The PDK used here is ASAP7 with modified .lib files: the timing, capacitance and power values were changed, while the .lef, .gds and wire RC files are unchanged. All results below are for the modified .lib, and differ from what the original PDK gives.

==> config.mk <==
export PLATFORM = asap7
export DESIGN_NAME = pc_sequencer
export DESIGN_NICKNAME = d
export VERILOG_FILES = /design/src/rtl/pc_sequencer.sv
export SDC_FILE = /design/constraint.sdc
export NUM_CORES = 1
export LEC_CHECK = 0
export BUFFER_PORTS_ARGS = -buffer_cell BUFx2_ASAP7_75t_R
export CAP_MARGIN = 20
export CORE_AREA = 3 3 21.4 19.8
export CORNER = TC
export DETAILED_ROUTE_END_ITERATION = 10
export DIE_AREA = 0 0 24.4 22.8
export PLACE_DENSITY = 0.81
export SKIP_CTS_REPAIR_TIMING = 1
export SLEW_MARGIN = 10
export SYNTH_ARGS = -nofsm -noshare
export SYNTH_HDL_FRONTEND = slang
export SYNTH_SLANG_ARGS = --single-unit
export TC_NLDM_LIB_FILES = /design/modified/asap7sc7p5t_AO_RVT_TT_nldm_211120.lib /design/modified/asap7sc7p5t_INVBUF_RVT_TT_nldm_220122.lib /design/modified/asap7sc7p5t_OA_RVT_TT_nldm_211120.lib /design/modified/asap7sc7p5t_SIMPLE_RVT_TT_nldm_211120.lib /design/modified/asap7sc7p5t_SEQ_RVT_TT_nldm_220123.lib
==> constraint.sdc <==
# times in ps, capacitances in fF
create_clock -name clk -period 1100 [get_ports clk]
set_input_delay 110 -clock clk [delete_from_list [all_inputs] [get_ports clk]]
set_output_delay 110 -clock clk [all_outputs]
set_load 0.5 [all_outputs]
==> src/rtl/pc_sequencer.sv <==
// -----------------------------------------------------------------------------
// pc_sequencer
//   Instruction-fetch sequencer for the single-issue MIPS datapath. It owns the
//   program counter and fetches one instruction at a time over a req/ack
//   handshake with instruction memory. Each instruction goes to decode over a
//   valid/ready handshake. When decode accepts, the next PC is chosen from the
//   jump-register, jump, branch or sequential target.
//
//   Build option: define PC_SEQ_JR_EN to honour jump_reg/rs_value.
//   When PC_SEQ_JR_EN is undefined:
//     - jump_reg and rs_value are ignored.
//     - misalign_err stays 0.
//
// Parameters
//   RESET_PC     PC loaded on reset
//   MAX_WAIT     fetch cycles without ack before timeout (2..255)
//
// Ports
//   clk, reset          rising-edge clock, synchronous active-high reset
//   imem_req/imem_addr  fetch request and address (address == pc)
//   imem_ack/imem_rdata instruction memory response
//   instr_out/pc_out    registered instruction and its PC for decode
//   instr_valid         instr_out valid (DECODE state)
//   instr_ready         decode accept / stall (low = stall)
//   branch_taken, jump, jump_reg, rs_value
//                       next-PC controls, sampled only at accept
//   retired             count of accepted instructions (wraps)
//   timeout_err         sticky fetch-timeout flag
//   misalign_err        sticky misaligned jump-register target flag
// -----------------------------------------------------------------------------
module pc_sequencer #(
    parameter logic [31:0] RESET_PC = 32'h0000_0000,
    parameter int unsigned MAX_WAIT = 16
) (
    input  logic        clk,
    input  logic        reset,
    output logic        imem_req,
    output logic [31:0] imem_addr,
    input  logic        imem_ack,
    input  logic [31:0] imem_rdata,
    output logic [31:0] instr_out,
    output logic [31:0] pc_out,
    output logic        instr_valid,
    input  logic        instr_ready,
    input  logic        branch_taken,
    input  logic        jump,
    input  logic        jump_reg,
    input  logic [31:0] rs_value,
    output logic [31:0] retired,
    output logic        timeout_err,
    output logic        misalign_err
);

    // ST_DROP is the single dead cycle after a timeout. The request is low
    // in that cycle, and an ack arriving then is ignored.
    typedef enum logic [1:0] {
        ST_FETCH  = 2'd0,
        ST_DROP   = 2'd1,
        ST_DECODE = 2'd2
    } state_e;

    localparam logic [7:0] WAIT_LAST = 8'(MAX_WAIT - 1);

    state_e      state_q,    state_d;
    logic [31:0] pc_q,       pc_d;
    logic [31:0] instr_q,    instr_d;
    logic [31:0] pc_out_q,   pc_out_d;
    logic [31:0] retired_q,  retired_d;
    logic [7:0]  wait_q,     wait_d;
    logic        timeout_q,  timeout_d;
    logic        misalign_q, misalign_d;

    logic [31:0] p4_s;
    logic [31:0] next_pc_s;
    logic        jr_sel_s;
    logic        jr_misalign_s;

`ifdef PC_SEQ_JR_EN
    assign jr_sel_s      = jump_reg;
    assign jr_misalign_s = jump_reg && (rs_value[1:0] != 2'b00);
`else
    logic unused_jr_s;
    assign unused_jr_s   = ^{jump_reg, rs_value};
    assign jr_sel_s      = 1'b0;
    assign jr_misalign_s = 1'b0;
`endif

    // Next-PC selection from the accepted instruction; the first match wins.
    always_comb begin
        p4_s = pc_out_q + 32'd4;
        if (jr_sel_s) begin
            next_pc_s = {rs_value[31:2], 2'b00};
        end else if (jump) begin
            next_pc_s = {p4_s[31:28], instr_q[25:0], 2'b00};
        end else if (branch_taken) begin
            next_pc_s = p4_s + {{14{instr_q[15]}}, instr_q[15:0], 2'b00};
        end else begin
            next_pc_s = p4_s;
        end
    end

    // Fetch/decode state machine next-state and datapath update.
    always_comb begin
        state_d    = state_q;
        pc_d       = pc_q;
        instr_d    = instr_q;
        pc_out_d   = pc_out_q;
        retired_d  = retired_q;
        wait_d     = wait_q;
        timeout_d  = timeout_q;
        misalign_d = misalign_q;
        case (state_q)
            ST_FETCH: begin
                if (imem_ack) begin
                    instr_d  = imem_rdata;
                    pc_out_d = pc_q;
                    wait_d   = 8'd0;
                    state_d  = ST_DECODE;
                end else if (wait_q == WAIT_LAST) begin
                    timeout_d = 1'b1;
                    wait_d    = 8'd0;
                    state_d   = ST_DROP;
                end else begin
                    wait_d = wait_q + 8'd1;
                end
            end
            ST_DROP: begin
                state_d = ST_FETCH;
            end
            ST_DECODE: begin
                if (instr_ready) begin
                    retired_d = retired_q + 32'd1;
                    pc_d      = next_pc_s;
                    state_d   = ST_FETCH;
                    if (jr_misalign_s) begin
                        misalign_d = 1'b1;
                    end else begin
                        misalign_d = misalign_q;
                    end
                end else begin
                    state_d = ST_DECODE;
                end
            end
            default: begin
                state_d = ST_FETCH;
            end
        endcase
    end

    // State and datapath registers with synchronous reset.
    always_ff @(posedge clk) begin
        if (reset) begin
            state_q    <= ST_FETCH;
            pc_q       <= RESET_PC;
            instr_q    <= 32'd0;
            pc_out_q   <= 32'd0;
            retired_q  <= 32'd0;
            wait_q     <= 8'd0;
            timeout_q  <= 1'b0;
            misalign_q <= 1'b0;
        end else begin
            state_q    <= state_d;
            pc_q       <= pc_d;
            instr_q    <= instr_d;
            pc_out_q   <= pc_out_d;
            retired_q  <= retired_d;
            wait_q     <= wait_d;
            timeout_q  <= timeout_d;
            misalign_q <= misalign_d;
        end
    end

    assign imem_req     = (state_q == ST_FETCH);
    assign imem_addr    = pc_q;
    assign instr_valid  = (state_q == ST_DECODE);
    assign instr_out    = instr_q;
    assign pc_out       = pc_out_q;
    assign retired      = retired_q;
    assign timeout_err  = timeout_q;
    assign misalign_err = misalign_q;

endmodule

==> asap7_excerpts/config.mk <==
# Excerpt of asap7/config.mk
# A value set with ?= is a default, which the design's own settings replace.
export DONT_USE_CELLS          = *x1p*_ASAP7* *xp*_ASAP7*
export DONT_USE_CELLS          += SDF* ICG*
export MIN_ROUTING_LAYER       ?= M2
export MIN_CLK_ROUTING_LAYER   ?= M4
export MAX_ROUTING_LAYER       ?= M7
==> asap7_excerpts/tech.lef <==
# Excerpt of asap7/lef/asap7_tech_1x_201209.lef
LAYER M2
  TYPE ROUTING ;
  DIRECTION HORIZONTAL ;
  WIDTH 0.018 ;
  PITCH 0.045 0.036 ;
END M2
LAYER M3
  TYPE ROUTING ;
  DIRECTION VERTICAL ;
  PITCH 0.036 ;
  WIDTH 0.018 ;
END M3
LAYER M4
  TYPE ROUTING ;
  DIRECTION HORIZONTAL ;
  PITCH 0.048 ;
  WIDTH 0.024 ;
END M4
LAYER M5
  TYPE ROUTING ;
  DIRECTION VERTICAL ;
  PITCH 0.048 ;
  WIDTH 0.024 ;
END M5
LAYER M6
  TYPE ROUTING ;
  DIRECTION HORIZONTAL ;
  PITCH 0.064 ;
  WIDTH 0.032 ;
END M6
LAYER M7
  TYPE ROUTING ;
  DIRECTION VERTICAL ;
  PITCH 0.064 ;
  WIDTH 0.032 ;
  TYPE ROUTING ;
  DIRECTION VERTICAL ;
END M7
# Excerpt of asap7/lef/asap7sc7p5t_28_R_1x_220121a.lef
SITE asap7sc7p5t
  CLASS CORE ;
  SIZE 0.054 BY 0.270 ;
END asap7sc7p5t
==> asap7_excerpts/setRC.tcl <==
# Excerpt of asap7/setRC.tcl
# Resistance in kohm and capacitance in fF, per um of wire. Final timing uses extracted values instead.
set_layer_rc -layer M2 -resistance 4.62311E-02 -capacitance 1.84542E-01
set_layer_rc -layer M3 -resistance 3.63251E-02 -capacitance 1.53955E-01
set_layer_rc -layer M4 -resistance 2.03083E-02 -capacitance 1.89434E-01
set_layer_rc -layer M5 -resistance 1.93005E-02 -capacitance 1.71593E-01
set_layer_rc -layer M6 -resistance 1.18619E-02 -capacitance 1.76146E-01
set_layer_rc -layer M7 -resistance 1.25311E-02 -capacitance 1.47030E-01
set_wire_rc -signal -resistance 3.23151E-02 -capacitance 1.73323E-01
set_wire_rc -clock -resistance 5.13971E-02 -capacitance 1.44549E-01
==> asap7_excerpts/modified/cells.lib <==
/* Modified .lib (not the original ASAP7 values) */
/* An excerpt, not the whole library; the values are the modified ones that the flow read. Cells:
   for some kinds of gate, the type with the most instances after synthesis of run 1. It also covers
   part of the worst setup path after synthesis of run 1. Delay tables are given for some arcs of
   that path, cut to the rows and columns near its slews and loads. The other tables are samples,
   cut to their first index points. All files have the units and conditions of the first. Other
   cells, attributes and tables are omitted. */
/* /design/modified/asap7sc7p5t_AO_RVT_TT_nldm_211120.lib (modified) */
library (asap7sc7p5t_AO_RVT_TT_nldm_211120) {
  delay_model : table_lookup;
  capacitive_load_unit (1,ff);
  leakage_power_unit : "1pW";
  time_unit : "1ps";
  voltage_unit : "1V";
  nom_voltage : 0.7;
  lu_table_template (delay_template_7x7_x1) {
    variable_1 : input_net_transition;
    variable_2 : total_output_net_capacitance;
  }
  cell (AO21x1_ASAP7_75t_R) {
    area : 0.08748;
    leakage_power () {
      value : 123.76;
    }
    pin (Y) {
      direction : output;
      function : "(A1 * A2) + (B)";
      timing () {
        related_pin : "A1";
        timing_sense : positive_unate;
        timing_type : combinational;
        cell_rise (delay_template_7x7_x1) {
          index_1 ("5, 10");
          index_2 ("0.72, 1.44, 2.88");
          values ( \
            "12.7897, 15.2999, 19.8614", \
            "13.6395, 16.1486, 20.7058" \
          );
        }
      }
    }
    pin (A1) {
      direction : input;
      capacitance : 0.689471;
    }
    pin (A2) {
      direction : input;
      capacitance : 0.706825;
    }
    pin (B) {
      direction : input;
      capacitance : 0.707714;
    }
  }
}
/* /design/modified/asap7sc7p5t_INVBUF_RVT_TT_nldm_220122.lib (modified) */
library (asap7sc7p5t_INVBUF_RVT_TT_nldm_211120) {
  lu_table_template (delay_template_7x7_x1) {
    variable_1 : input_net_transition;
    variable_2 : total_output_net_capacitance;
  }
  cell (BUFx2_ASAP7_75t_R) {
    area : 0.0729;
    leakage_power () {
      value : 196.453;
    }
    pin (Y) {
      direction : output;
      function : "A";
      timing () {
        related_pin : "A";
        timing_sense : positive_unate;
        timing_type : combinational;
        cell_rise (delay_template_7x7_x1) {
          index_1 ("5, 10");
          index_2 ("1.44, 2.88, 5.76");
          values ( \
            "11.3118, 13.5265, 17.5174", \
            "12.4992, 14.6674, 18.7314" \
          );
        }
      }
    }
    pin (A) {
      direction : input;
      capacitance : 0.699905;
    }
  }
  cell (INVx1_ASAP7_75t_R) {
    area : 0.04374;
    leakage_power () {
      value : 50.1356;
    }
    pin (Y) {
      direction : output;
      function : "!A";
      timing () {
        related_pin : "A";
        timing_sense : negative_unate;
        timing_type : combinational;
        cell_rise (delay_template_7x7_x1) {
          index_1 ("5, 10, 20");
          index_2 ("0.72, 1.44");
          values ( \
            "6.49272, 9.25077", \
            "8.1774, 10.9189", \
            "10.8976, 14.3525" \
          );
        }
        cell_fall (delay_template_7x7_x1) {
          index_1 ("5, 10, 20");
          index_2 ("0.72, 1.44, 2.88");
          values ( \
            "5.64487, 7.89245, 12.2934", \
            "7.25024, 9.55002, 13.9466", \
            "9.49973, 12.5718, 17.2976" \
          );
        }
      }
    }
    pin (A) {
      direction : input;
      capacitance : 0.582732;
    }
  }
}
/* /design/modified/asap7sc7p5t_OA_RVT_TT_nldm_211120.lib (modified) */
library (asap7sc7p5t_OA_RVT_TT_nldm_211120) {
  lu_table_template (delay_template_7x7_x1) {
    variable_1 : input_net_transition;
    variable_2 : total_output_net_capacitance;
  }
  power_lut_template (power_template_7x7_x1) {
    variable_1 : input_transition_time;
    variable_2 : total_output_net_capacitance;
  }
  cell (OA211x2_ASAP7_75t_R) {
    area : 0.11664;
    leakage_power () {
      value : 153.693;
    }
    pin (Y) {
      direction : output;
      function : "(A1 * B * C) + (A2 * B * C)";
      internal_power () {
        related_pin : "C";
        when : "(!A1 * A2 * B)";
        rise_power (power_template_7x7_x1) {
          index_1 ("5, 10, 20");
          index_2 ("1.44, 2.88");
          values ( \
            "0.198872, 0.205404", \
            "0.196789, 0.203468", \
            "0.195305, 0.201472" \
          );
        }
      }
    }
    pin (A1) {
      direction : input;
      capacitance : 0.658924;
    }
    pin (A2) {
      direction : input;
      capacitance : 0.697826;
    }
    pin (B) {
      direction : input;
      capacitance : 0.531646;
    }
    pin (C) {
      direction : input;
      capacitance : 0.546013;
    }
  }
  cell (OA21x2_ASAP7_75t_R) {
    area : 0.10206;
    pin (Y) {
      direction : output;
      function : "(A1 * B) + (A2 * B)";
      timing () {
        related_pin : "A2";
        timing_sense : positive_unate;
        timing_type : combinational;
        cell_fall (delay_template_7x7_x1) {
          index_1 ("10, 20");
          index_2 ("1.44, 2.88, 5.76");
          values ( \
            "15.5699, 17.7179, 21.268", \
            "17.5233, 19.6705, 23.2296" \
          );
        }
      }
    }
    pin (A1) {
      direction : input;
      capacitance : 0.748823;
    }
    pin (A2) {
      direction : input;
      capacitance : 0.789603;
    }
    pin (B) {
      direction : input;
      capacitance : 0.773083;
    }
  }
}
/* /design/modified/asap7sc7p5t_SIMPLE_RVT_TT_nldm_211120.lib (modified) */
library (asap7sc7p5t_SIMPLE_RVT_TT_nldm_211120) {
  lu_table_template (delay_template_7x7_x1) {
    variable_1 : input_net_transition;
    variable_2 : total_output_net_capacitance;
  }
  power_lut_template (power_template_7x7_x1) {
    variable_1 : input_transition_time;
    variable_2 : total_output_net_capacitance;
  }
  cell (AND2x2_ASAP7_75t_R) {
    area : 0.08748;
    leakage_power () {
      value : 203.709;
    }
    pin (Y) {
      direction : output;
      function : "(A * B)";
      timing () {
        related_pin : "A";
        timing_sense : positive_unate;
        timing_type : combinational;
        cell_rise (delay_template_7x7_x1) {
          index_1 ("5, 10, 20");
          index_2 ("1.44, 2.88, 5.76");
          values ( \
            "20.9951, 24.8666, 31.5929", \
            "22.3038, 26.1636, 32.9159", \
            "24.7981, 28.6513, 35.3863" \
          );
        }
      }
    }
    pin (A) {
      direction : input;
      capacitance : 0.589658;
    }
    pin (B) {
      direction : input;
      capacitance : 0.642113;
    }
  }
  cell (MAJx2_ASAP7_75t_R) {
    area : 0.13122;
    leakage_power () {
      value : 222.204;
    }
    pin (Y) {
      direction : output;
      function : "(A * B) + (A * C) + (B * C)";
      timing () {
        related_pin : "A";
        timing_sense : positive_unate;
        timing_type : combinational;
        cell_rise (delay_template_7x7_x1) {
          index_1 ("5, 10, 20");
          index_2 ("1.44, 2.88");
          values ( \
            "14.8284, 17.4597", \
            "15.8378, 18.4638", \
            "18.0512, 20.667" \
          );
        }
      }
    }
    pin (A) {
      direction : input;
      capacitance : 0.681285;
    }
    pin (B) {
      direction : input;
      capacitance : 1.28559;
    }
    pin (C) {
      direction : input;
      capacitance : 1.09327;
    }
  }
  cell (NAND2x1_ASAP7_75t_R) {
    area : 0.08748;
    leakage_power () {
      value : 91.2355;
    }
    pin (Y) {
      direction : output;
      function : "(!A) + (!B)";
      timing () {
        related_pin : "A";
        timing_sense : negative_unate;
        timing_type : combinational;
        cell_rise (delay_template_7x7_x1) {
          index_1 ("5, 10, 20");
          index_2 ("0.72, 1.44");
          values ( \
            "8.40545, 10.8065", \
            "9.79493, 12.2747", \
            "12.7581, 15.1911" \
          );
        }
      }
    }
    pin (A) {
      direction : input;
      capacitance : 1.00999;
    }
    pin (B) {
      direction : input;
      capacitance : 1.01014;
    }
  }
  cell (NOR2x1_ASAP7_75t_R) {
    area : 0.08748;
    leakage_power () {
      value : 71.3946;
    }
    pin (Y) {
      direction : output;
      function : "(!A * !B)";
      timing () {
        related_pin : "A";
        timing_sense : negative_unate;
        timing_type : combinational;
        cell_rise (delay_template_7x7_x1) {
          index_1 ("5, 10, 20");
          index_2 ("0.72, 1.44, 2.88");
          values ( \
            "6.45732, 8.40936, 12.2549", \
            "7.50346, 9.4709, 13.3364", \
            "9.16443, 11.3537, 15.24" \
          );
        }
      }
    }
    pin (A) {
      direction : input;
      capacitance : 0.921251;
    }
    pin (B) {
      direction : input;
      capacitance : 0.935806;
    }
  }
  cell (OR2x2_ASAP7_75t_R) {
    area : 0.08748;
    pin (Y) {
      direction : output;
      function : "(A) + (B)";
      timing () {
        related_pin : "B";
        timing_sense : positive_unate;
        timing_type : combinational;
        cell_fall (delay_template_7x7_x1) {
          index_1 ("10, 20, 40, 80");
          index_2 ("2.88, 5.76");
          values ( \
            "27.5225, 33.2169", \
            "30.7461, 36.4453", \
            "36.7419, 42.4701", \
            "45.286, 51.1951" \
          );
        }
      }
    }
    pin (A) {
      direction : input;
      capacitance : 0.602993;
    }
    pin (B) {
      direction : input;
      capacitance : 0.619709;
    }
  }
  cell (OR3x1_ASAP7_75t_R) {
    area : 0.08748;
    leakage_power () {
      value : 88.9079;
    }
    pin (Y) {
      direction : output;
      function : "(A) + (B) + (C)";
      timing () {
        related_pin : "C";
        timing_sense : positive_unate;
        timing_type : combinational;
        cell_fall (delay_template_7x7_x1) {
          index_1 ("5, 10, 20, 40");
          index_2 ("0.72, 1.44, 2.88");
          values ( \
            "27.9606, 31.5357, 37.4773", \
            "29.074, 32.6708, 38.621", \
            "31.1625, 34.7543, 40.6799", \
            "34.8504, 38.4776, 44.4442" \
          );
        }
      }
    }
    pin (A) {
      direction : input;
      capacitance : 0.703896;
    }
    pin (B) {
      direction : input;
      capacitance : 0.658144;
    }
    pin (C) {
      direction : input;
      capacitance : 0.658484;
    }
  }
  cell (OR5x1_ASAP7_75t_R) {
    area : 0.11664;
    pin (Y) {
      direction : output;
      function : "(A) + (B) + (C) + (D) + (E)";
      timing () {
        related_pin : "E";
        timing_sense : positive_unate;
        timing_type : combinational;
        cell_fall (delay_template_7x7_x1) {
          index_1 ("20, 40");
          index_2 ("2.88, 5.76");
          values ( \
            "60.2208, 72.0801", \
            "63.4548, 75.3126" \
          );
        }
      }
    }
    pin (A) {
      direction : input;
      capacitance : 0.614827;
    }
    pin (B) {
      direction : input;
      capacitance : 0.558904;
    }
    pin (C) {
      direction : input;
      capacitance : 0.556927;
    }
    pin (D) {
      direction : input;
      capacitance : 0.557677;
    }
    pin (E) {
      direction : input;
      capacitance : 0.602073;
    }
  }
  cell (TIELOx1_ASAP7_75t_R) {
    area : 0.04374;
    leakage_power () {
      value : 1.87082;
    }
    pin (L) {
      direction : output;
      function : "0";
    }
  }
  cell (XNOR2x2_ASAP7_75t_R) {
    area : 0.16038;
    leakage_power () {
      value : 245.998;
    }
    pin (Y) {
      direction : output;
      function : "(A * B) + (!A * !B)";
      timing () {
        related_pin : "A";
        timing_sense : positive_unate;
        timing_type : combinational;
        when : "B";
        cell_rise (delay_template_7x7_x1) {
          index_1 ("5, 10, 20");
          index_2 ("1.44, 2.88, 5.76");
          values ( \
            "18.9925, 22.1977, 27.7022", \
            "19.9939, 23.1987, 28.7042", \
            "21.9437, 25.1379, 30.6229" \
          );
        }
      }
      internal_power () {
        related_pin : "B";
        when : "!A";
        rise_power (power_template_7x7_x1) {
          index_1 ("5, 10, 20");
          index_2 ("1.44, 2.88");
          values ( \
            "0.700258, 0.711466", \
            "0.694597, 0.70534", \
            "0.68626, 0.697003" \
          );
        }
      }
    }
    pin (A) {
      direction : input;
      capacitance : 0.87539;
    }
    pin (B) {
      direction : input;
      capacitance : 0.846313;
    }
  }
}
/* /design/modified/asap7sc7p5t_SEQ_RVT_TT_nldm_220123.lib (modified) */
library (asap7sc7p5t_SEQ_RVT_TT_nldm_220123) {
  lu_table_template (delay_template_7x7) {
    variable_1 : input_net_transition;
    variable_2 : total_output_net_capacitance;
  }
  power_lut_template (passive_power_template_7x1) {
    variable_1 : input_transition_time;
  }
  cell (DFFHQNx1_ASAP7_75t_R) {
    area : 0.2916;
    leakage_power () {
      value : 312.442;
    }
    pin (QN) {
      direction : output;
      function : "IQN";
      timing () {
        related_pin : "CLK";
        timing_sense : non_unate;
        timing_type : rising_edge;
        cell_rise (delay_template_7x7) {
          index_1 ("5, 10");
          index_2 ("0.72, 1.44");
          values ( \
            "32.3511, 35.7134", \
            "33.5418, 36.9079" \
          );
        }
      }
    }
    pin (CLK) {
      direction : input;
      capacitance : 0.50322;
      internal_power () {
        when : "(!D * !QN)";
        fall_power (passive_power_template_7x1) {
          index_1 ("5, 10");
          values ( \
            "0.700081, 0.695894" \
          );
        }
      }
    }
    pin (D) {
      direction : input;
      capacitance : 0.592351;
    }
    ff (IQN,IQNN) {
      clocked_on : "CLK";
      next_state : "!D";
    }
  }
}
Results with the modified .lib:
======== After elaboration in Yosys (flattened, before gate mapping) ========
Cells that the tools add are included.
word-level totals
  register bits after elaboration ......... 139
  input port bits ......................... 71
  output and inout port bits .............. 132
  word-level logic and storage cells ...... 27
cells by class
  add/sub/neg operators ................... 4
  equal/unequal tests ..................... 3
  muxes and demuxes ....................... 8
  bitwise logic cells ..................... 1
  reduce and logical (&&, ||, !) cells .... 4
operators by type and width
  kind                   number
  $mux 32                2
  $add 32x1->32 const B  1
  $add 32x3->32 const B  1
  $add 32x32->32         1
  $mux 8                 2
  $add 8x1->8 const B    1
  $eq 8x4->1 const B     1
  $mux 2                 3
  $pmux 2 s2             1
  $reduce_and 2->1       2
  $ne 3x1->1 const B     1
  $reduce_and 3->1       1
  $eq 2x2->1 const B     1
  $logic_not 2->1        1
  $not 1->1              1

======== Longest topological paths before layout ========
Gate-level depths: netlist of run 1.
  depth after elaboration ................. 4
  mapped depth ............................ 17
  gate-level depth less buffers ........... 15

======== Worst setup path before layout of run 1 ========
No wires, ideal clock.
  kind .................................... input to register
  start point ............................. input instr_ready
  end point ............................... register retired_q[28] (netlist: retired[28])
  library setup time ...................... 12.0 ps
  arrival time ............................ 566.0 ps
  data required time ...................... 1,088.0 ps
  slack ................................... 522.0 ps
  cell stages on the path ................. 11
  buffers on the path ..................... 0
  cell sequence ........................... INVx1 OR5x1 OR5x1 OR5x1 OR5x1 OR5x1 OR3x1 OR2x2 OA21x2 OR3x1 INVx1
on the way
  longest elaborated chain between the ends .. 1
RTL lines
  item                        line  text
  from (decl)                 44    input logic instr_ready,
  $reduce_and 2->1 (no line)  -
  to (signal assigned)        166   retired_q <= retired_d;
  to (decl)                   68    logic [31:0] retired_q, retired_d;
No other way between the ends.
A chain may end at the register's enable or synchronous reset.

======== Worst setup path after layout of run 1 ========
  start point ............................. register pc_out_q[6] (netlist: pc_out[6])
  end point ............................... register pc_q[27] (netlist: imem_addr[27])
on the way
  longest elaborated chain between the ends .. 4
RTL lines
  item                    line  text
  from (decl)             67    logic [31:0] pc_out_q, pc_out_d;
  from (signal assigned)  165   pc_out_q <= pc_out_d;
  $add 32x3->32 (*)       90    p4_s = pc_out_q + 32'd4;
  $add 32x32->32          96    next_pc_s = p4_s + {{14{instr_q[15]}}, instr_q[15:0], 2'b00};
  $mux 32 (*)             95    end else if (branch_taken) begin
  $mux 32 (*)             93    end else if (jump) begin
  to (signal assigned)    163   pc_q <= pc_d;
  to (decl)               65    logic [31:0] pc_q, pc_d;
Every way passes the cells marked *; elsewhere a longest branch is shown, timed or not.

======== Use of the excerpt's cells after synthesis of run 1 ========
cells by type
  cell type                      number  area (µm²)
  INVx1                          159     6.955
  DFFHQNx1                       139     40.532
  NAND2x1                        100     8.748
  OA211x2                        99      11.547
  BUFx2                          80      5.832
  AO21x1                         76      6.648
  XNOR2x2                        57      9.142
  OR3x1                          57      4.986
  OR2x2                          56      4.899
  OA21x2                         53      5.409
  AND2x2                         51      4.461
  NOR2x1                         34      2.974
  OR5x1                          17      1.983
  MAJx2                          6       0.787
  TIELOx1                        1       0.044
  types not in the excerpt (23)  236     29.495
  total                          1,221   144.444

======== Cell delays on the worst setup path before layout of run 1 ========
No wires, ideal clock.
start of the path
  kind .................................... input to register
  arrival at the input port ............... 110.0 ps
arc by arc
  cell type  arc      transitions   input transition (ps)  fanout  output load (fF)  arc delay (ps)
  INVx1      A to Y   rise to fall  0.0                    3       1.90              7.6
  OR5x1      D to Y   fall to fall  13.0                   5       3.55              61.0
  OR5x1      E to Y   fall to fall  35.8                   5       3.55              65.5
  OR5x1      E to Y   fall to fall  35.8                   5       3.55              65.5
  OR5x1      E to Y   fall to fall  35.8                   5       3.91              67.0
  OR5x1      D to Y   fall to fall  38.2                   4       3.25              64.4
  OR3x1      C to Y   fall to fall  34.0                   3       2.29              40.9
  OR2x2      B to Y   fall to fall  22.5                   4       3.49              32.7
  OA21x2     A2 to Y  fall to fall  18.2                   1       0.66              16.0
  OR3x1      C to Y   fall to fall  5.4                    1       0.58              27.4
  INVx1      A to Y   fall to rise  11.0                   1       0.59              8.0
end of the path
  arrival time ............................ 566.0 ps
  data required time ...................... 1,088.0 ps
  slack ................................... 522.0 ps

Results with the modified .lib:
==> results.sh, run 1 <==
export IMPL_outcome="completed"
export IMPL_drc=0
export IMPL_min_period_ps=605
export IMPL_setup_violations_final=0
export IMPL_die_area_um2=556
export IMPL_worst_path_max_fanout=19
export IMPL_hold_ws_ps=46.3
export IMPL_p_int_mw=0.331
export IMPL_syn2layout_area_growth_pct=12.3
export IMPL_first_global_vias=10325
export IMPL_dr_pass1_iters=5
export IMPL_globalplace_congestion=0.562
export IMPL_crit_type="register to register"
export IMPL_dieHeight_um=22.8
export IMPL_place_area_um2=155
export IMPL_grt_max_degree=98
export IMPL_antennaDiodeCount=0
export IMPL_fin_skew_ps=4.73
export IMPL_root_buffer="BUFx4"
export IMPL_slowest_stage="OR5x1"
export IMPL_async_flop_share=0
export IMPL_drive_gt1_frac=0.411
export IMPL_fin_util=0.536
export IMPL_ys_seq_area_frac=0.281
export IMPL_regToRegEndpoint="imem_addr[27]"
export IMPL_fin_area_um2=162
export IMPL_fin_ws_ps=495
export IMPL_synth_top_cell_by_area="DFFHQNx1"
export IMPL_worst_pin_slew_ps=248
export IMPL_overflow=0
export IMPL_crit_arrival_ps=654
export IMPL_maxSlewHeadroom=0.226
export IMPL_switchingPower_mw=0.143
export IMPL_hp_class="register to register"
export IMPL_syn_avg_cell_area_um2=0.118
export IMPL_synthCells=1221
export IMPL_grt_util_all_layers=0.0798
export IMPL_post_route_period_util=0.550
export IMPL_die_w_um=24.4
export IMPL_maxCapViolCount=0
export IMPL_num_io_pins=203
export IMPL_dp_slack_ps=486
export IMPL_clkTransAtPathRegs_ps=11
export IMPL_r2r_slack_ps=495
export IMPL_swShare=0.301
export IMPL_rsz0062_at_grt="false"
export IMPL_critPathTopFamily="simple AND/OR/NAND/NOR gates"
export IMPL_r2r_start="pc_out[6]"
export IMPL_combPwrFrac=0.226
export IMPL_leakagePower_nw=173
export IMPL_wire_per_inst_um=2.61
export IMPL_yosys_warnings=1
export IMPL_io_buffers=168
export IMPL_ff2ff_path_depth=11
export IMPL_cp_endpoint="imem_addr[27]"
export IMPL_std_cell_rows=61
export IMPL_ir_drop_uv=1130
export IMPL_hpwl_um=2860
export IMPL_power_frac_seq=0.437
export IMPL_core_area_um2=302
export IMPL_synth_area_um2=144
export IMPL_htreeDepth=4
export IMPL_path_depth=11
export IMPL_grt_pass1_wl_um=5750
export IMPL_cts_tree="done"
export IMPL_finalHoldViolations=0
export IMPL_ys_flop_type="DFFHQNx1"
export IMPL_start_util=0.478
export IMPL_start_kind="register"
export IMPL_dp_cells=1438
export IMPL_synth_distinct_cells=38
export IMPL_startpoint="pc_out[6]"
export IMPL_synth_top_area_share=0.281
export IMPL_ant_nets=0
export IMPL_cts_buffers=17
export IMPL_cpPeakStageDelay_ps=115
export IMPL_finalNonFillerCells=1470
export IMPL_synthTopCellsByCount="INVx1, DFFHQNx1, NAND2x1, OA211x2, BUFx2"
export IMPL_power_mw=0.474
export IMPL_slew_viol_final=0
export IMPL_clock_latency_ps=61
export IMPL_first_iter_violations=335
export IMPL_tns_ps=0
export IMPL_nets=1408
export IMPL_drt_total_wl_um=3840
export IMPL_clock_sinks=139
export IMPL_power_density_mw_per_mm2=2920
export IMPL_cts_buffer_depth=2
export IMPL_cp_end_kind="register"
export IMPL_synth_most_common_cell="INVx1"
export IMPL_yosys_top_cells_area="DFFHQNx1, OA211x2, XNOR2x2, NAND2x1, INVx1"
export IMPL_clkPwrFrac=0.337
export IMPL_cp_cell_sequence="OR5x1 -> OR3x1 -> OR4x1 -> XNOR2x2 -> OR4x1 -> AND2x2 -> OR5x1 -> AND3x1 -> OA21x2 -> XOR2x2 -> AO21x1"
export IMPL_synth_fp_nets=1294
export IMPL_synth_seq_cells=139
export IMPL_viasPerCell=8.02
export IMPL_max_freq_mhz=1650
export IMPL_required_ps=1150
export IMPL_vias=11786
export IMPL_path_buf_inv=0
==> worst min-delay path by stage <==
stage / from / to / cells past startpoint
floorplan: imem_addr[10] / imem_addr[10] / 1
global placement: imem_addr[8] / imem_addr[8] / 1
detailed placement: imem_addr[8] / imem_addr[8] / 1
CTS: imem_addr[8] / imem_addr[8] / 1
global route: imem_addr[8] / imem_addr[8] / 1
finish: imem_addr[8] / imem_addr[8] / 1
==> layout by cell type (no fill, tap or decap), types with 20 or more instances in the layout <==
cell type,count
AND2x2,51
OA21x2,53
OR3x1,57
AND4x1,25
NOR2x1,34
AO21x1,76
XNOR2x2,57
AND3x1,51
BUFx2,168
OR4x1,26
DFFHQNx1,139
AOI21x1,20
OR2x2,56
INVx1,159
NAND2x1,100
OA211x2,99
OAI21x1,24
==> state kept, by name, summed over array words and instances (netlist names) <==
register     count
pc_out          32
wait_q           8
retired         32
imem_addr       32
state_q          2
timeout_err      1
instr_out       32
==> power by group through the flow <==
stage                     logic, mW  registers [mW]  clock network (mW)
final                         0.107           0.207               0.160
after global routing          0.112           0.208               0.166
after CTS                     0.107           0.207               0.161
after detailed placement      0.107           0.212                   0
after global placement        0.106           0.211                   0
after floorplan              0.0932           0.207                   0
==> logic make-up after synthesis <==
kind of cell | count (synthesis) | synth area share
AOI/OAI and AO/OA | 333 | 0.270
xor gates and xnor gates | 63 | 0.0700
adders and majority gates | 8 | 0.00828
buffers and inverters | 239 | 0.0885
DFF | 139 | 0.281
other | 1 | 0.000303
and+or+nand+nor | 438 | 0.282
==> area by class of cell <==
type,instances,area [µm²]
clock inverter,10,2.58
inverter,159,6.98
sequential,139,40.5
clock buffer,22,4.45
fill,1513,140
timing repair buffer,175,12.9
multi-input combinational,842,91.1
tie,1,0.0437
tap,122,3.56
==> metal layers <==
layer	GRT usage	up-vias	wire [µm]
M5	0.0163	0	103
M4	0.0351	104	525
M1	-	4481	-
M2	0.177	6354	1370
M7	0	-	0
M3	0.158	847	1830
M6	0	0	0
(Power assumes the default switching activity.)
==> run 2: changes to the inputs <==
Settings changed: PLACE_DENSITY 0.81 to 0.84.
Clock period 1100 ps to 525 ps, I/O delays scaled along.
Results with the modified .lib:
==> run 2 against run 1 <==
Effect of this change: combinational power grew 110%; sequential power grew 110%; via count grew 1.2%; critical endpoint is now retired[28].
==> results.sh, run 2 (synthesized netlist as in run 1, its figures left out) <==
export IMPL_outcome="completed"
export IMPL_wl_m4_um=559
export IMPL_wire_per_inst_um=2.60
export IMPL_final_common_cell="BUFx2"
export IMPL_vias=11930
export IMPL_grt_pass1_wl_um=5770
export IMPL_first_global_vias=10430
export IMPL_first_iter_violations=312
export IMPL_crit_arrival_ps=564
export IMPL_setup_violations_final=0
export IMPL_overflow=0
export IMPL_die_w_um=24.4
export IMPL_required_ps=575
export IMPL_io_buffers=168
export IMPL_hp_class="input pin to register"
export IMPL_start_util=0.478
export IMPL_dr_pass1_iters=4
export IMPL_syn2layout_area_growth_pct=13.4
export IMPL_grt_busiest_layer="M2"
export IMPL_tns_ps=0
export IMPL_htreeDepth=4
export IMPL_num_io_pins=203
export IMPL_hpwl_um=2900
export IMPL_slowest_stage="OR5x1"
export IMPL_use_m2=0.176
export IMPL_maxSlewHeadroom=0.196
export IMPL_drive_gt1_frac=0.418
export IMPL_power_density_mw_per_mm2=6050
export IMPL_crit_type="register to register"
export IMPL_core_area_um2=302
export IMPL_clock_sinks=139
export IMPL_grt_m4_usage=0.0391
export IMPL_leakagePower_nw=176
export IMPL_post_route_period_util=0.979
export IMPL_cts_buffers=17
export IMPL_crit_path_frequent_cell="OR5x1"
export IMPL_drc=0
export IMPL_layout_common_cells="BUFx2, INVx1, DFFHQNx1, NAND2x1, OA211x2"
export IMPL_globalplace_congestion=0.579
export IMPL_use_m3=0.158
export IMPL_std_cell_rows=61
export IMPL_fin_util=0.542
export IMPL_cp_cell_sequence="OR3x1 -> OR5x1 -> OR5x1 -> OR5x1 -> OR5x1 -> OR5x1 -> OR3x1 -> OR2x2 -> OA21x2 -> OR3x1 -> INVx1"
export IMPL_min_period_ps=514
export IMPL_maxCapViolCount=0
export IMPL_worst_path_max_fanout=5
export IMPL_antennaDiodeCount=0
export IMPL_wl_m3_um=1830
export IMPL_ant_nets=0
export IMPL_grt_max_degree=97
export IMPL_slew_viol_final=0
export IMPL_rsz0062_at_grt="false"
export IMPL_dieHeight_um=22.8
export IMPL_finalHoldViolations=0
export IMPL_start_kind="register"
export IMPL_fin_skew_ps=13.5
export IMPL_drt_total_wl_um=3870
export IMPL_cts_buffer_depth=2
export IMPL_die_area_um2=556
export IMPL_max_freq_mhz=1950
export IMPL_cp_end_kind="register"
export IMPL_grt_util_all_layers=0.0804
export IMPL_clkTransAtPathRegs_ps=17
export IMPL_ir_drop_uv=2640
export IMPL_viasPerCell=8.03
export IMPL_worst_pin_slew_ps=257
export IMPL_clock_latency_ps=69
export IMPL_cpPeakStageDelay_ps=65
export IMPL_nets=1424
export IMPL_cts_tree="done"
export IMPL_wl_m2_um=1370
export IMPL_root_buffer="BUFx4"
run 2: cell count changes in the layout (fill, tap and decap cells not counted):
| cell | before | now |
|---|---|---|
| CKINVDCx8 | 1 | 5 |
| BUFx3 | 6 | 22 |
| BUFx16f | 2 | 1 |
| BUFx6f | 4 | 2 |
| CKINVDCx5p33 | 2 | 4 |
| INVx4 | 2 | 0 |
| CKINVDCx6p67 | 4 | 1 |
| INVx5 | 0 | 2 |
run 2: report_power, final:
part	internal [mW]	leakage (nW)	switching [mW]
registers	0.410	42.1	0.0195
logic	0.110	124	0.120
clock network	0.162	10.3	0.169
run 2: final cells by class:
type	instances	area, µm²
fill	1514	139
inverter	159	6.98
tie	1	0.0437
multi-input combinational	842	91.1
clock buffer	19	3.83
timing repair buffer	191	14.3
clock inverter	13	3.48
tap	122	3.56
sequential	139	40.5
run 2: path summary, 6_finish.rpt:
check	endpoint	start	depth (start not counted)	slack (ps)
max	retired[28]	retired[0]	11	11
min	instr_out[13]	imem_rdata[13]	2	3
max reg2reg	retired[28]	retired[0]	11	11
min reg2reg	imem_addr[6]	imem_addr[6]	1	46
run 2: worst max-delay path, delay by kind of cell, from the launching register on:
family | cells | cell delay, ps
and+or+nand+nor | 9 | 428
buffers and inverters | 1 | 9
AOI/OAI and AO/OA | 1 | 17
DFF | 1 | 44
run 2: metal layers:
layer	vias to the layer above	share of wire
M1	4513	-
M2	6400	0.35
M3	890	0.47
M4	127	0.14
M5	0	0.029
M6	0	0
M7	-	0
run 2: stage by stage:
| stage | hold WS [ps] | worst slack (ps) | cell area, µm² | instances | power, mW |
|---|---|---|---|---|---|
| floorplan | 43.2 | 1.23 | 144 | 1221 | 0.628 |
| global placement | 45.2 | 12.8 | 156 | 1453 | 0.666 |
| detailed placement | 45.0 | 11.5 | 156 | 1453 | 0.669 |
| CTS | 6.28 | 11.5 | 164 | 1485 | 0.994 |
| global route | 0.140 | 2.76 | 164 | 1486 | 1.01 |
| finish | 3.19 | 11.2 | 164 | 1486 | 0.992 |
==> run 3: changes to the inputs <==
Settings changed: CELL_PAD_IN_SITES_DETAIL_PLACEMENT set to 1, CELL_PAD_IN_SITES_GLOBAL_PLACEMENT set to 1, CORE_AREA 3 3 21.4 19.8 to 3 3 23.2 21.4, DIE_AREA 0 0 24.4 22.8 to 0 0 26.2 24.4, PLACE_DENSITY 0.84 to 0.88, REMOVE_ABC_BUFFERS set to 1.
Results with the modified .lib:
==> run 3 against run 2 <==
Effect of this change: final area increased by 0.21%; global-route usage decreased by 0.30 points; critical endpoint unchanged; wire length up 8.3%; critical path type unchanged; sequential power about the same; combinational power about the same; via count shrank 2.0%.
==> results.sh, run 3 (synthesized netlist as in run 1, its figures left out) <==
export IMPL_overflow=0
export IMPL_dieHeight_um=24.4
export IMPL_start_util=0.396
export IMPL_clock_sinks=139
export IMPL_leakagePower_nw=178
export IMPL_drive_gt1_frac=0.420
export IMPL_vias=11687
export IMPL_ir_drop_uv=2320
export IMPL_grt_pass1_wl_um=6230
export IMPL_first_global_vias=11098
export IMPL_cpPeakStageDelay_ps=56
export IMPL_nets=1431
export IMPL_wl_m2_um=1620
export IMPL_cts_tree="done"
export IMPL_multiInputGateArea_um2=91.1
export IMPL_wl_m4_um=538
export IMPL_clkTransAtPathRegs_ps=12
export IMPL_wl_m3_um=1920
export IMPL_globalplace_congestion=0.560
export IMPL_dp_cells=1473
export IMPL_start_kind="register"
export IMPL_antennaDiodeCount=0
export IMPL_syn2layout_area_growth_pct=13.7
export IMPL_fillers=2413
export IMPL_hp_class="input pin to register"
export IMPL_worst_pin_slew_ps=213
export IMPL_slew_viol_final=0
export IMPL_setup_violations_final=0
export IMPL_num_io_pins=203
export IMPL_dr_pass1_iters=4
export IMPL_post_route_period_util=0.943
export IMPL_cts_buffer_depth=2
export IMPL_tns_ps=0
export IMPL_grt_util_all_layers=0.0773
export IMPL_viasPerCell=7.77
export IMPL_required_ps=579
export IMPL_power_density_mw_per_mm2=6030
export IMPL_ant_nets=0
export IMPL_crit_arrival_ps=549
export IMPL_core_area_um2=364
export IMPL_cts_buffers=17
export IMPL_drt_total_wl_um=4190
export IMPL_root_buffer="BUFx4"
export IMPL_max_freq_mhz=2020
export IMPL_die_w_um=26.2
export IMPL_path_buf_inv=1
export IMPL_worst_path_max_fanout=4
export IMPL_drc=0
export IMPL_min_period_ps=495
export IMPL_final_common_cell="BUFx2"
export IMPL_std_cell_rows=67
export IMPL_regArea_um2=40.5
export IMPL_critPathTopFamily="simple AND/OR/NAND/NOR gates"
export IMPL_cp_end_kind="register"
export IMPL_maxCapViolCount=0
export IMPL_maxSlewHeadroom=0.333
export IMPL_first_iter_violations=288
export IMPL_grt_max_degree=98
export IMPL_layout_common_cells="BUFx2, INVx1, DFFHQNx1, NAND2x1, OA211x2"
export IMPL_hpwl_um=3150
export IMPL_io_buffers=168
export IMPL_fin_skew_ps=6.07
export IMPL_cp_cell_sequence="OR3x1 -> OR5x1 -> OR5x1 -> OR5x1 -> OR5x1 -> OR5x1 -> OR3x1 -> OR2x2 -> OA21x2 -> OR3x1 -> INVx1"
export IMPL_htreeDepth=4
export IMPL_finalNonFillerCells=1505
export IMPL_outcome="completed"
export IMPL_crit_type="register to register"
export IMPL_clock_latency_ps=64
export IMPL_rsz0062_at_grt="false"
export IMPL_crit_path_frequent_cell="OR5x1"
export IMPL_wire_per_inst_um=2.78
export IMPL_slowest_stage="OR5x1"
export IMPL_finalHoldViolations=0
export IMPL_die_area_um2=639
run 3: changes by cell type in the layout (fill, tap and decap cells not counted), moves of 2 or more:
cell          previous run  this run
CKINVDCx8                5         2
CKINVDCx5p33             4         1
INVx4                    0         3
CKINVDCx6p67             1         3
BUFx3                   22        27
run 3: worst paths after layout:
path,endpoint,start,cells past startpoint,slack [ps]
worst max-delay path,retired[28],retired[0],11,30
worst min-delay path,instr_out[27],imem_rdata[27],2,9
worst max register to register,retired[28],retired[0],11,30
worst min register to register,imem_addr[6],imem_addr[6],1,45
run 3: final cells by class:
class | instances | share of cell area
clock inverters | 13 | 0.0156
tie cells | 1 | 0.000266
repair buffers | 198 | 0.0917
multi-input cells | 842 | 0.555
clock buffers | 19 | 0.0244
well taps | 134 | 0.0238
inverters | 159 | 0.0425
flip-flops and latches | 139 | 0.247
run 3: layer usage:
metal  share of wire  GRT usage  vias to the layer above
M1                 -          -                     4527
M2              0.39      0.169                     6420
M3              0.46      0.149                      639
M4              0.13     0.0421                       99
M5             0.027     0.0164                        2
M6                 0          0                        0
M7                 0          0                        -
run 3: metrics by stage:
| stage | instance area, µm² | setup WS (ps) | total power [mW] | util | hold slack, ps |
|---|---|---|---|---|---|
| finish | 164 | 30.1 | 0.989 | 0.451 | 8.66 |
| global route | 164 | 18.1 | 1.02 | 0.451 | 3.27 |
| CTS | 164 | 32.0 | 0.996 | 0.451 | 4.17 |
| detailed placement | 158 | 29.7 | 0.673 | 0.433 | 44.9 |
| global placement | 158 | 30.3 | 0.669 | 0.433 | 45.2 |
| floorplan | 139 | -13.0 | 0.625 | - | 43.0 |
run 3: where the power goes:
part | internal (mW) | switching, mW | total (mW)
Sequential | 0.411 | 0.0194 | 0.431
Combinational | 0.111 | 0.122 | 0.233
Clock | 0.164 | 0.162 | 0.326
